### src/rtl/alu_result_if.sv
// Handshake and operand bundle between the ALU units, the result stage and its consumer.
interface alu_result_if #(
    parameter int WIDTH = 32
);
    logic [2:0]       alu_ctl;
    logic [WIDTH-1:0] and_y;
    logic [WIDTH-1:0] or_y;
    logic [WIDTH-1:0] xor_y;
    logic [WIDTH-1:0] nor_y;
    logic [WIDTH-1:0] add_y;
    logic [WIDTH-1:0] sub_y;
    logic [WIDTH-1:0] slt_y;
    logic             in_valid;
    logic             in_ready;
    logic             out_valid;
    logic             out_ready;
    logic [WIDTH-1:0] result;
    logic             zero;
    logic             negative;
    logic             illegal;

    modport master (
        output alu_ctl, and_y, or_y, xor_y, nor_y, add_y, sub_y, slt_y,
        output in_valid, out_ready,
        input  in_ready, out_valid, result, zero, negative, illegal
    );

    modport slave (
        input  alu_ctl, and_y, or_y, xor_y, nor_y, add_y, sub_y, slt_y,
        input  in_valid, out_ready,
        output in_ready, out_valid, result, zero, negative, illegal
    );
endinterface

### src/rtl/alu_result_stage.sv
// ALU output stage: result select, zero/negative flags, 2-entry skid buffer.
//   state | meaning
//   EMPTY | no entry held, out_valid=0
//   ONE   | head holds the only entry
//   FULL  | head and skid both hold entries, in_ready=0
module alu_result_stage #(
    parameter int WIDTH = 32
) (
    input  logic       clk,
    input  logic       reset,
    alu_result_if.slave bus
);
    typedef enum logic [1:0] {EMPTY, ONE, FULL} state_t;

    typedef struct packed {
        logic [WIDTH-1:0] result;
        logic             zero;
        logic             negative;
        logic             illegal;
    } entry_t;

    state_t           state_q;
    entry_t           head_q;
    entry_t           skid_q;
    entry_t           entry_d;
    logic             out_valid_q;
    logic             in_ready_q;
    logic [WIDTH-1:0] sel_val;
    logic             sel_ill;
    logic             accept;
    logic             pop;

    always_comb begin
        sel_val = '0;
        sel_ill = 1'b0;
        case (bus.alu_ctl)
            3'b000:  sel_val = bus.and_y;
            3'b001:  sel_val = bus.or_y;
            3'b010:  sel_val = bus.add_y;
            3'b011:  sel_val = bus.xor_y;
            3'b100:  sel_val = bus.nor_y;
            3'b110:  sel_val = bus.sub_y;
            3'b111:  sel_val = bus.slt_y;
            default: sel_ill = 1'b1;
        endcase
        entry_d.result   = sel_val;
        entry_d.zero     = (sel_val == '0);
        entry_d.negative = sel_val[WIDTH-1];
        entry_d.illegal  = sel_ill;
    end

    assign accept = bus.in_valid & in_ready_q;
    assign pop    = out_valid_q & bus.out_ready;

    always_ff @(posedge clk) begin
        if (reset) begin
            state_q     <= EMPTY;
            head_q      <= '0;
            skid_q      <= '0;
            out_valid_q <= 1'b0;
            in_ready_q  <= 1'b0;
        end else begin
            case (state_q)
                EMPTY: begin
                    // in_ready is held low for the reset cycle itself and rises here
                    in_ready_q <= 1'b1;
                    if (accept) begin
                        head_q      <= entry_d;
                        out_valid_q <= 1'b1;
                        state_q     <= ONE;
                    end
                end
                ONE: begin
                    if (accept && pop) begin
                        head_q <= entry_d;
                    end else if (accept) begin
                        skid_q     <= entry_d;
                        in_ready_q <= 1'b0;
                        state_q    <= FULL;
                    end else if (pop) begin
                        out_valid_q <= 1'b0;
                        state_q     <= EMPTY;
                    end
                end
                FULL: begin
                    if (pop) begin
                        head_q     <= skid_q;
                        skid_q     <= '0;
                        in_ready_q <= 1'b1;
                        state_q    <= ONE;
                    end
                end
                default: begin
                    out_valid_q <= 1'b0;
                    in_ready_q  <= 1'b1;
                    state_q     <= EMPTY;
                end
            endcase
        end
    end

    assign bus.in_ready  = in_ready_q;
    assign bus.out_valid = out_valid_q;
    assign bus.result    = head_q.result;
    assign bus.zero      = head_q.zero;
    assign bus.negative  = head_q.negative;
    assign bus.illegal   = head_q.illegal;
endmodule

### src/flat_wrapper.sv
// flat-port wrapper written by rule: the top's interface ports become plain ports
module alu_result_stage_flat 
#(
    parameter int WIDTH = 32
)
  (clk, reset, bus_alu_ctl, bus_and_y, bus_or_y, bus_xor_y, bus_nor_y, bus_add_y, bus_sub_y, bus_slt_y, bus_in_valid, bus_out_ready, bus_in_ready, bus_out_valid, bus_result, bus_zero, bus_negative, bus_illegal);
  alu_result_if #(.WIDTH(WIDTH)) bus_i ();
  input  logic clk;
  input  logic reset;
  input wire logic [$bits(bus_i.alu_ctl)-1:0] bus_alu_ctl;
  input wire logic [$bits(bus_i.and_y)-1:0] bus_and_y;
  input wire logic [$bits(bus_i.or_y)-1:0] bus_or_y;
  input wire logic [$bits(bus_i.xor_y)-1:0] bus_xor_y;
  input wire logic [$bits(bus_i.nor_y)-1:0] bus_nor_y;
  input wire logic [$bits(bus_i.add_y)-1:0] bus_add_y;
  input wire logic [$bits(bus_i.sub_y)-1:0] bus_sub_y;
  input wire logic [$bits(bus_i.slt_y)-1:0] bus_slt_y;
  input wire logic [$bits(bus_i.in_valid)-1:0] bus_in_valid;
  input wire logic [$bits(bus_i.out_ready)-1:0] bus_out_ready;
  output wire logic [$bits(bus_i.in_ready)-1:0] bus_in_ready;
  output wire logic [$bits(bus_i.out_valid)-1:0] bus_out_valid;
  output wire logic [$bits(bus_i.result)-1:0] bus_result;
  output wire logic [$bits(bus_i.zero)-1:0] bus_zero;
  output wire logic [$bits(bus_i.negative)-1:0] bus_negative;
  output wire logic [$bits(bus_i.illegal)-1:0] bus_illegal;
  assign bus_i.alu_ctl = bus_alu_ctl;
  assign bus_i.and_y = bus_and_y;
  assign bus_i.or_y = bus_or_y;
  assign bus_i.xor_y = bus_xor_y;
  assign bus_i.nor_y = bus_nor_y;
  assign bus_i.add_y = bus_add_y;
  assign bus_i.sub_y = bus_sub_y;
  assign bus_i.slt_y = bus_slt_y;
  assign bus_i.in_valid = bus_in_valid;
  assign bus_i.out_ready = bus_out_ready;
  assign bus_in_ready = bus_i.in_ready;
  assign bus_out_valid = bus_i.out_valid;
  assign bus_result = bus_i.result;
  assign bus_zero = bus_i.zero;
  assign bus_negative = bus_i.negative;
  assign bus_illegal = bus_i.illegal;
  alu_result_stage #(.WIDTH(WIDTH)) u_core (.clk(clk), .reset(reset), .bus(bus_i));
endmodule
### config.mk
export PLATFORM = asap7
export DESIGN_NAME = alu_result_stage_flat
export DESIGN_NICKNAME = d
export VERILOG_FILES = /design/src/rtl/alu_result_if.sv /design/src/rtl/alu_result_stage.sv /design/src/flat_wrapper.sv
export SDC_FILE = /design/constraint.sdc
export NUM_CORES = 1
export LEC_CHECK = 0
export BUFFER_PORTS_ARGS = -buffer_cell BUFx2_ASAP7_75t_R
export CORE_UTILIZATION = 54
export CORNER = TC
export DETAILED_ROUTE_END_ITERATION = 8
export PLACE_DENSITY = 0.88
export SLEW_MARGIN = 20
export SYNTH_ARGS = -nofsm -noshare
export SYNTH_HDL_FRONTEND = slang
export SYNTH_SLANG_ARGS = --single-unit
### constraint.sdc
# times in ps, capacitances in fF
create_clock -name clk -period 580 [get_ports clk]
set_clock_uncertainty 20 [all_clocks]
set_input_delay 116 -clock clk [delete_from_list [all_inputs] [get_ports clk]]
set_output_delay 116 -clock clk [all_outputs]
set_load 1 [all_outputs]
* Yosys cells after proc, flatten, opt, wreduce, memory -nomap -nowiden *
Index checks and enable logic that the tools add are counted.

cells by class
  mux-type cells = 24
  reductions and logical operators = 12
  equal/unequal tests = 16
  bitwise gates (word level) = 3

operators with widths
  operator                                                         number
  32-bit case mux with 7 select lines                              1
  35-bit two-way mux                                               5
  35-bit case mux with 3 select lines                              1
  35-bit case mux with 2 select lines                              1
  32-bit zero test                                                 1
  4-bit AND reduction                                              3
  2-bit two-way mux                                                5
  2-bit by 1-bit != test with 1-bit output, second input constant  5
  3-bit == test, second input constant                             3
  1-bit two-way mux                                                8
  7-bit OR reduction                                               1
  3-bit by 2-bit == test with 1-bit output, second input constant  2
  2-bit case mux with 3 select lines                               1
  5-bit AND reduction                                              1
  2-bit != test, second input constant                             2
  3-bit by 1-bit == test with 1-bit output, second input constant  1
  3-bit zero test                                                  1
  3-bit by 1-bit != test with 1-bit output, second input constant  1
  1-bit case mux with 3 select lines                               1
  3-bit AND reduction                                              1
  3-bit nonzero test                                               1
  1-bit AND                                                        2
  2-bit by 1-bit == test with 1-bit output, second input constant  1
  2-bit == test, second input constant                             1
  5 further kinds                                                  5

word-level totals
  output and inout bits = 37
  bits in registers = 74
  word-level logic and storage cells = 66

* Logic depth before layout (Yosys ltp) *
Gate-level depths: netlist of the first run.

  depth after elaboration = 6
  mapped depth = 10

* Worst setup path after synthesis of the first run *
OpenSTA, ideal clock, no wires.

  kind = input port to flip-flop
  start = input bus_alu_ctl[2]
  end = register u_core.skid_q[2] (netlist bit)
  stages = 8
  arrival = 390.8 ps
  slack = 147.6 ps
  library setup time = 21.6 ps
  path through = BUFx3 -> AND2x4 -> AO222x2 -> OR4x1 -> OR5x1 -> OR5x1 -> OR4x1 -> AOI21x1

on the way
  cells in the longest elaborated chain, start to end = 6
  elaborated cells between the ends (all ways) = 12
  those cells by class = eq/ne (6); mux (4); reduce/logical (2)

RTL lines
  element                                  RTL line                text
  start: declaration                       flat_wrapper.sv:10      input wire logic [$bits(bus_i.alu_ctl)-1:0] bus_alu_ctl;
  3-bit == test (tied with other cells)    alu_result_stage.sv:36  case (bus.alu_ctl)
  32-bit case mux with 7 select lines (*)  alu_result_stage.sv:36
  32-bit zero test (*)                     alu_result_stage.sv:47  entry_d.zero = (sel_val == '0);
  35-bit two-way mux (*)                   alu_result_stage.sv:76  end else if (accept) begin
  35-bit two-way mux (*)                   alu_result_stage.sv:74  if (accept && pop) begin
  35-bit case mux with 2 select lines (*)  alu_result_stage.sv:63  case (state_q)
  end signal: assignment                   alu_result_stage.sv:77  skid_q <= entry_d;
  end: declaration                         alu_result_stage.sv:24  entry_t skid_q;

Mark *: on every way between the ends. The rest lies on a longest branch, timed or not. The select of a mux whose other input is x is not followed.
A chain may end at the register's enable or synchronous reset.

* Worst setup path in the final report of the first run *
  start = input bus_alu_ctl[0]
  end = register u_core.skid_q[2] (netlist bit)

Same word-level chain as after synthesis.

==> flow_summary.toml, run 1 <==
[route]
dr_total_vias = 8081
via_per_inst = 7.985
drtAntennaViolNets = 0
routed_wl_um = 2502
first_pass_iters = 6
drtIter0Drc = 323
drc_errors = 0
detail_route.wl_per_cell_um = 2.472

[cts]
clk_latency_ps = 63
clk_pin_slew_ps = 23
h-tree-depth = 3
cts_tree = "built"
clk_path_buf_depth = 2
root_buffer = "BUFx4"
cts_sinks = 72
cts_hold_buf = 0
postCtsSetupBuffers = 0
numCtsBuffers = 9
ctsResizeCount = 0

[timing]
rsz0062_at_grt = "no"
fin_crit_ps = 472.3
worst_slew_pin_slew_ps = 195.9
fin_setup_tns_ps = 0
whs_ps = 38.89
finalCritPeriodShare = 0.8144
fmax_ghz = 2.117
hold_viol = 0
max_slew_margin = 0.3878
setup_viol = 0
slew_viol_final = 0

[floorplan]
die_h_um = 14.14
start_util = 0.5537
dieArea_sq_um = 199.9
core_area_sq_um = 143.7
io_pins = 268
rows = 44
die_w_um = 14.14

[yosys]
async_reset_ff_frac = 0
syn_avg_cell_area_sq_um = 0.1143
synthCells = 696
synth_cell_types = 31
synth_seq_cells = 72
synthFlopType = "DFFHQNx1"
syn-cell-area_sq_um = 79.56
yosysWarningCount = 1
syn-num-nets = 927
ys_seq_area_frac = 0.2639

[setup_path]
critPathCapture = "u_core.skid_q[2]"
crit_arrival_ps = 500
crit_type = "in -> reg"
rr_startpoint = "u_core.state_q[1]"
timing.critical_path.required_ps = 608
slowest_stage = "AND2x2"
crit_path_max_fanout = 20
worst_path_dominant_cell_family = "simple AND/OR/NAND/NOR gates"
worstReg2RegEnd = "u_core.bus.result[16]"
crit_buf_inv = 2
r2r_slack_ps = 148
path_cells = "BUFx2, INVx2, AND2x2, AO32x1, OR4x1, OR5x1, OR5x1, OR4x1, AOI21x1"
cp.depth = 9
startpoint = "bus_alu_ctl[0]"
max_stage_delay_ps = 52
rr_worst_depth = 7
cp-start-kind = "primary input"
end_kind = "flip-flop"

[global_routing]
grt-ovfl-total = 0
grt_util_m4 = 0.08379
grt_pass1_vias = 7385
busiest_layer = "M3"
grt_start_max_net_pins = 64
grt_usage = 0.1494
grt_pass1_wl_um = 3709
m3_usage = 0.2979
m2_usage = 0.2976

[final_layout]
area_growth_pct = 24.87
layout_common_cells = "BUFx2 (267), AO21x1 (102), AND2x2 (88), DFFHQNx1 (72), INVx1 (47)"
multi_input_area_sq_um = 51.21
diodes = 0
fillCellCount = 812
register_area_sq_um = 21.00
final_area_sq_um = 99.35
nets = 1150
layout_commonest_cell = "BUFx2"
drive_gt1_frac = 0.5184

[hold_path]
hold_class = "reg -> reg"

[outcome]
status = "completed"

[power]
ir_drop_mv = 1.267
powerDensity_mw_per_mm2 = 3952
p_leak_nw = 89.61

[run]
max_cap_violations = 0

[placement]
gp_congestion = 0.5880
numPortBuffers = 267
placed_cell_area_sq_um = 97.72
dpl.hpwl_um = 2026
[per-stage QoR]
| step | setup WS, ps | util | power, W | instances |
|---|---|---|---|---|
| after floorplan | 147.6 | - | 0.0002589 | 696 |
| after global placement | 56.46 | 0.6800 | 0.0003004 | 996 |
| after detailed placement | 51.91 | 0.6800 | 0.0003011 | 996 |
| after CTS | 119.4 | 0.6914 | 0.0003912 | 1012 |
| after global routing | 109.1 | 0.6914 | 0.0004030 | 1012 |
| final | 107.7 | 0.6914 | 0.0003926 | 1012 |
[registers in the layout, indices dropped and copies added (netlist names)]
signal and cells:
u_core.skid_q 34, u_core.bus.zero 1, u_core.bus.illegal 1, u_core.bus.result 31, u_core.bus.negative 1, u_core.bus.in_ready 1
u_core.state_q 2, u_core.bus.out_valid 1
[logic make-up after synthesis]
kind of cell | after synthesis | synth area share
AOI/OAI and AO/OA | 280 | 0.3876
buffers and inverters | 116 | 0.09272
DFF | 72 | 0.2639
and+or+nand+nor | 228 | 0.2558
[metal layers]
metal  vias up  wire (um)
M4         178        478
M2        3975        697
M5           0        154
M6           0          0
M3         937       1171
M1        2991          -
M7           -          0
[synthesized netlist by cell type (18+ instances only)]
library cell,n,area share
AND2x2,88,0.097
AND3x1,44,0.048
AO21x1,102,0.11
AO221x1,20,0.037
AO22x1,18,0.030
AO32x1,35,0.051
BUFx2,57,0.052
DFFHQNx1,72,0.26
INVx1,47,0.026
NAND2x1,19,0.021
NOR2x1,35,0.038
OA211x2,38,0.056
OA21x2,39,0.050
[layout make-up]
type / instances / share of cell area
sequential: 72 / 0.2113
timing repair buffer: 278 / 0.2085
tap: 88 / 0.02583
clock inverter: 6 / 0.005136
clock buffer: 10 / 0.01130
inverter: 50 / 0.02245
multi-input combinational: 508 / 0.5154
[worst min path at each step]
stage / cells past startpoint / from / end
3_5_place_dp: 1 / u_core.bus.result[6] / u_core.bus.result[6]
2_1_floorplan: 1 / u_core.bus.result[25] / u_core.bus.result[25]
4_1_cts: 1 / u_core.bus.result[25] / u_core.bus.result[25]
6_report: 1 / u_core.bus.result[25] / u_core.bus.result[25]
5_1_grt: 1 / u_core.bus.result[25] / u_core.bus.result[25]
3_3_place_gp: 1 / u_core.bus.illegal / u_core.bus.illegal
[report_power, final]
part | switching (W) | internal [W]
Sequential | 0.00000396 | 0.000158
Combinational | 0.0000625 | 0.0000725
Clock | 0.0000556 | 0.0000402
Total | 0.000122 | 0.000270
(Power assumes the default switching activity.)
==> run 2, diff against run 1 <==
--- a/config.mk
+++ b/config.mk
@@ -6,10 +6,10 @@
 export NUM_CORES = 1
 export LEC_CHECK = 0
 export BUFFER_PORTS_ARGS = -buffer_cell BUFx2_ASAP7_75t_R
-export CORE_UTILIZATION = 54
+export CORE_UTILIZATION = 45
 export CORNER = TC
 export DETAILED_ROUTE_END_ITERATION = 8
-export PLACE_DENSITY = 0.88
+export PLACE_DENSITY = 0.79
 export SLEW_MARGIN = 20
 export SYNTH_ARGS = -nofsm -noshare
 export SYNTH_HDL_FRONTEND = slang
==> constraint.sdc (replaced) <==
# times in ps, capacitances in fF
create_clock -name clk -period 430 [get_ports clk]
set_clock_uncertainty 20 [all_clocks]
set_input_delay 86 -clock clk [delete_from_list [all_inputs] [get_ports clk]]
set_output_delay 86 -clock clk [all_outputs]
set_load 1 [all_outputs]
==> run 2 against run 1 <==
- die area rose by 17%
- sequential share of layout area fell by 1.5 points
- critical path depth did not move
- worst hold slack got worse by 0.17 ps
- via count rose by 2.3%
- utilization fell by 6.8 points
- first-iteration DRC count fell by 0.31%
- sequential cell count did not move
- highest routed layer unchanged
- register-to-register slack got worse by 81 ps
==> flow_summary.toml, run 2 (same netlist as run 1, synthesis figures left out) <==
[outcome]
status = "completed"

[timing]
rsz0062_at_grt = "no"
finalCritPeriodShare = 0.8904
whs_ps = 38.72
slew_viol_final = 0
worst_slew_pin_slew_ps = 126.4
max_slew_margin = 0.6048
fmax_ghz = 2.612
fin_crit_ps = 382.9
fin_setup_tns_ps = 0
setup_viol = 0
hold_viol = 0

[cts]
clk_latency_ps = 62
ctsResizeCount = 0
root_buffer = "BUFx4"
clk_pin_slew_ps = 22
cts_tree = "built"
clk_path_buf_depth = 2
numCtsBuffers = 9
postCtsSetupBuffers = 0
cts_sinks = 72
cts_hold_buf = 0
h-tree-depth = 3

[hold_path]
hold_class = "reg -> reg"

[floorplan]
die_w_um = 15.30
io_pins = 268
dieArea_sq_um = 234.0
start_util = 0.4640
core_area_sq_um = 171.5
rows = 48
die_h_um = 15.30

[route]
drtIter0Drc = 322
first_pass_iters = 4
drtAntennaViolNets = 0
routed_wl_um = 2601
detail_route.wl_per_cell_um = 2.384
dr_total_vias = 8266
via_per_inst = 7.577
drc_errors = 0

[setup_path]
end_kind = "flip-flop"
cp-start-kind = "primary input"
path_cells = "BUFx2, INVx2, AO21x1, AO222x2, OR4x1, OR5x1, OR5x1, OR4x1, AOI21x1"
slowest_stage = "OR5x1"
crit_arrival_ps = 410
timing.critical_path.required_ps = 457
max_stage_delay_ps = 51
crit_path_max_fanout = 13
crit_type = "in -> reg"

[global_routing]
grt_pass1_vias = 7616
grt_pass1_wl_um = 3899
grt_start_max_net_pins = 66
grt_usage = 0.1330
grt-ovfl-total = 0

[final_layout]
nets = 1222
stdcell_count = 1091
drive_gt1_frac = 0.5528
fillCellCount = 936
area_growth_pct = 34.29
layout_common_cells = "BUFx2 (268), AO21x1 (102), AND2x2 (88), DFFHQNx1 (72), BUFx3 (69)"
final_area_sq_um = 106.8
diodes = 0
regMostFlops = "u_core.skid_q"
fin_util = 0.6231
layout_commonest_cell = "BUFx2"
largest_reg_flops = 34

[placement]
dpl.hpwl_um = 2162
gp_congestion = 0.6052
placed_cell_area_sq_um = 104.8
dp_cells = 1076
numPortBuffers = 267

[power]
ir_drop_mv = 1.802
p_sw_w = 0.0001614
p_int_w = 0.0004197
p_leak_nw = 99.93
power_frac_clock = 0.272
powerDensity_mw_per_mm2 = 5440
comb_power_share = 0.353
switching_share = 0.2777
seqPwrFrac = 0.375

[run]
max_cap_violations = 0
==> run 2: cell types whose count changed in the layout (fill, tap and decap cells not counted), sizes merged <==
cell | before | now
INV | 56 | 50
BUF | 288 | 365
==> run 2: layer usage <==
layer	vias up	track usage	share of wire	routed length, um
M7	-	0	0	0
M6	0	0	0	0
M5	0	0.04520	0.056	146
M4	135	0.07594	0.18	463
M3	848	0.2560	0.45	1165
M2	4149	0.2752	0.32	825
M1	3134	-	-	-
==> run 2: final cells by class <==
| type | count | area (sq um) | area share |
|---|---|---|---|
| Sequential cell | 72 | 21.00 | 0.1965 |
| Inverter | 50 | 2.231 | 0.02088 |
| Timing Repair Buffer | 350 | 27.54 | 0.2578 |
| Clock buffer | 15 | 2.070 | 0.01938 |
| Multi-Input combinational cell | 508 | 51.21 | 0.4793 |
| Tap cell | 96 | 2.799 | 0.02620 |
==> run 2: per-stage QoR <==
stage	worst slack, ps	total power, W
after floorplan	27.65	0.0003491
after global placement	-15.94	0.0004291
after detailed placement	-16.77	0.0004302
after CTS	50.83	0.0005809
after global routing	42.24	0.0005963
final	47.15	0.0005812
==> run 2: power groups by stage <==
stage | logic, W | registers [W] | clock network, W
floorplan | 0.000123 | 0.000226 | 0
global placement | 0.000203 | 0.000226 | 0
detailed placement | 0.000204 | 0.000226 | 0
CTS | 0.000204 | 0.000218 | 0.000159
global route | 0.000213 | 0.000218 | 0.000165
finish | 0.000205 | 0.000218 | 0.000158
==> run 2: final timing paths <==
check,from,end,slack [ps],depth (start not counted)
min,u_core.bus.result[25],u_core.bus.result[25],39,1
min reg2reg,u_core.bus.result[25],u_core.bus.result[25],39,1
max reg2reg,u_core.state_q[1],u_core.bus.result[11],66,7
max,bus_alu_ctl[1],u_core.skid_q[2],47,9
==> run 2: worst max-delay path: cells and delay by family <==
kind,cells,cell delay (ps)
and+or+nand+nor,4,178
AOI/OAI and AO/OA,3,83
buffers and inverters,2,61
==> run 3, diff against run 2 <==
--- a/config.mk
+++ b/config.mk
@@ -6,10 +6,9 @@
 export NUM_CORES = 1
 export LEC_CHECK = 0
 export BUFFER_PORTS_ARGS = -buffer_cell BUFx2_ASAP7_75t_R
-export CORE_UTILIZATION = 45
+export CORE_UTILIZATION = 35
 export CORNER = TC
 export DETAILED_ROUTE_END_ITERATION = 8
-export PLACE_DENSITY = 0.79
 export SLEW_MARGIN = 20
 export SYNTH_ARGS = -nofsm -noshare
 export SYNTH_HDL_FRONTEND = slang
==> run 3 against run 2 <==
- clock power decreased by 4%
- count of clock-buffer cells in the layout down 3
- worst setup slack got worse by 2.0 ps
- sequential power is essentially flat
- utilization is 14 points lower
- die area increased by 25%
- critical path depth did not move
- via count shrank 1.5%
- first-iteration DRC count is 1.9% lower
- sequential share of layout area fell by 0.22 points
- design area up 1.1%
- total power fell by 0.63%
- largest cell class unchanged
- largest power group unchanged
==> flow_summary.toml, run 3 (same netlist as run 1, synthesis figures left out) <==
[global_routing]
grt_pass1_vias = 7632
grt-ovfl-total = 0
grt_start_max_net_pins = 56
grt_usage = 0.1140
grt_pass1_wl_um = 4093

[power]
ir_drop_mv = 3.106
p_sw_w = 0.0001683
p_int_w = 0.0004091
switching_share = 0.2914
powerDensity_mw_per_mm2 = 5344
seqPwrFrac = 0.377
power_frac_clock = 0.263
comb_power_share = 0.360
p_leak_nw = 100.9

[final_layout]
area_growth_pct = 35.83
largest_reg_flops = 34
nets = 1233
fillCellCount = 1261
multi_input_area_sq_um = 51.21
drive_gt1_frac = 0.5577
layout_commonest_cell = "BUFx2"
register_area_sq_um = 21.00
regMostFlops = "u_core.skid_q"
diodes = 0
layout_common_cells = "BUFx2 (267), AO21x1 (102), AND2x2 (88), BUFx3 (80), DFFHQNx1 (72)"

[cts]
clk_path_buf_depth = 2
clk_latency_ps = 64
numCtsBuffers = 9
root_buffer = "BUFx4"
postCtsSetupBuffers = 0
cts_sinks = 72
cts_hold_buf = 0
h-tree-depth = 3
ctsResizeCount = 0
cts_tree = "built"
clk_pin_slew_ps = 25

[route]
via_per_inst = 7.297
drc_errors = 0
detail_route.wl_per_cell_um = 2.497
routed_wl_um = 2787
first_pass_iters = 4
drtAntennaViolNets = 0
drtIter0Drc = 316
dr_total_vias = 8143

[timing]
rsz0062_at_grt = "no"
worst_slew_pin_slew_ps = 121.3
fin_crit_ps = 384.9
slew_viol_final = 0
fmax_ghz = 2.598
finalCritPeriodShare = 0.8950
max_slew_margin = 0.6209
hold_viol = 0
setup_viol = 0
whs_ps = 37.88
fin_setup_tns_ps = 0

[placement]
dpl.hpwl_um = 2317
numPortBuffers = 267
gp_congestion = 0.5975

[floorplan]
core_area_sq_um = 222.9
dieArea_sq_um = 291.6
io_pins = 268
die_w_um = 17.08
rows = 55
start_util = 0.3569
die_h_um = 17.08

[setup_path]
cp-start-kind = "primary input"
timing.critical_path.required_ps = 459
crit_arrival_ps = 414
end_kind = "flip-flop"
crit_type = "in -> reg"
crit_path_max_fanout = 10

[hold_path]
hold_class = "reg -> reg"

[run]
max_cap_violations = 0

[outcome]
status = "completed"
[run 3: per-layer routing]
layer	global-route usage	vias up	wire length, um
M5	0.03038	2	118
M4	0.07109	123	447
M6	0	0	0
M3	0.2105	682	1225
M1	-	3156	-
M2	0.2492	4180	995
M7	0	-	0
[run 3: path summary, 6_finish.rpt]
path / slack [ps] / startpoint / end / cells after the start
setup / recovery: 45 / bus_alu_ctl[1] / u_core.skid_q[2] / 9
hold / removal: 38 / u_core.bus.result[25] / u_core.bus.result[25] / 1
setup reg to reg: 68 / u_core.state_q[0] / u_core.skid_q[2] / 6
hold reg to reg: 38 / u_core.bus.result[25] / u_core.bus.result[25] / 1
[run 3: worst max-delay path, stage by stage]
cell and delay [ps]:
BUFx2 31, INVx2 24, AND3x1 42, AO32x1 43, AO221x1 36, OR5x1 43
OR5x1 51, OR4x1 41, AOI21x1 13
[run 3: area by class of cell]
cell class,count,area share
sequential,72,0.1943
clock inverter,3,0.002294
tap,110,0.02968
clock buffer,12,0.01552
inverter,50,0.02064
timing repair buffer,361,0.2638
multi-input combinational,508,0.4738
[run 3: metrics by stage]
step	std cells	area, sq um	utilization	setup WS (ps)	total power [W]
floorplan	696	79.56	-	27.65	0.0003491
global placement	1101	106.1	0.4761	-16.37	0.0004341
detailed placement	1101	106.1	0.4761	-18.50	0.0004344
CTS	1116	108.1	0.4848	50.80	0.0005790
global route	1116	108.1	0.4848	42.78	0.0005940
finish	1116	108.1	0.4848	45.14	0.0005775
[run 3: power by group through the flow]
| stage | combinational, W | sequential (W) | clock (W) |
|---|---|---|---|
| after CTS | 0.000208 | 0.000218 | 0.000153 |
| after global placement | 0.000208 | 0.000226 | 0 |
| after detailed placement | 0.000208 | 0.000226 | 0 |
| after floorplan | 0.000123 | 0.000226 | 0 |
| final | 0.000208 | 0.000218 | 0.000152 |
| after global routing | 0.000217 | 0.000218 | 0.000158 |
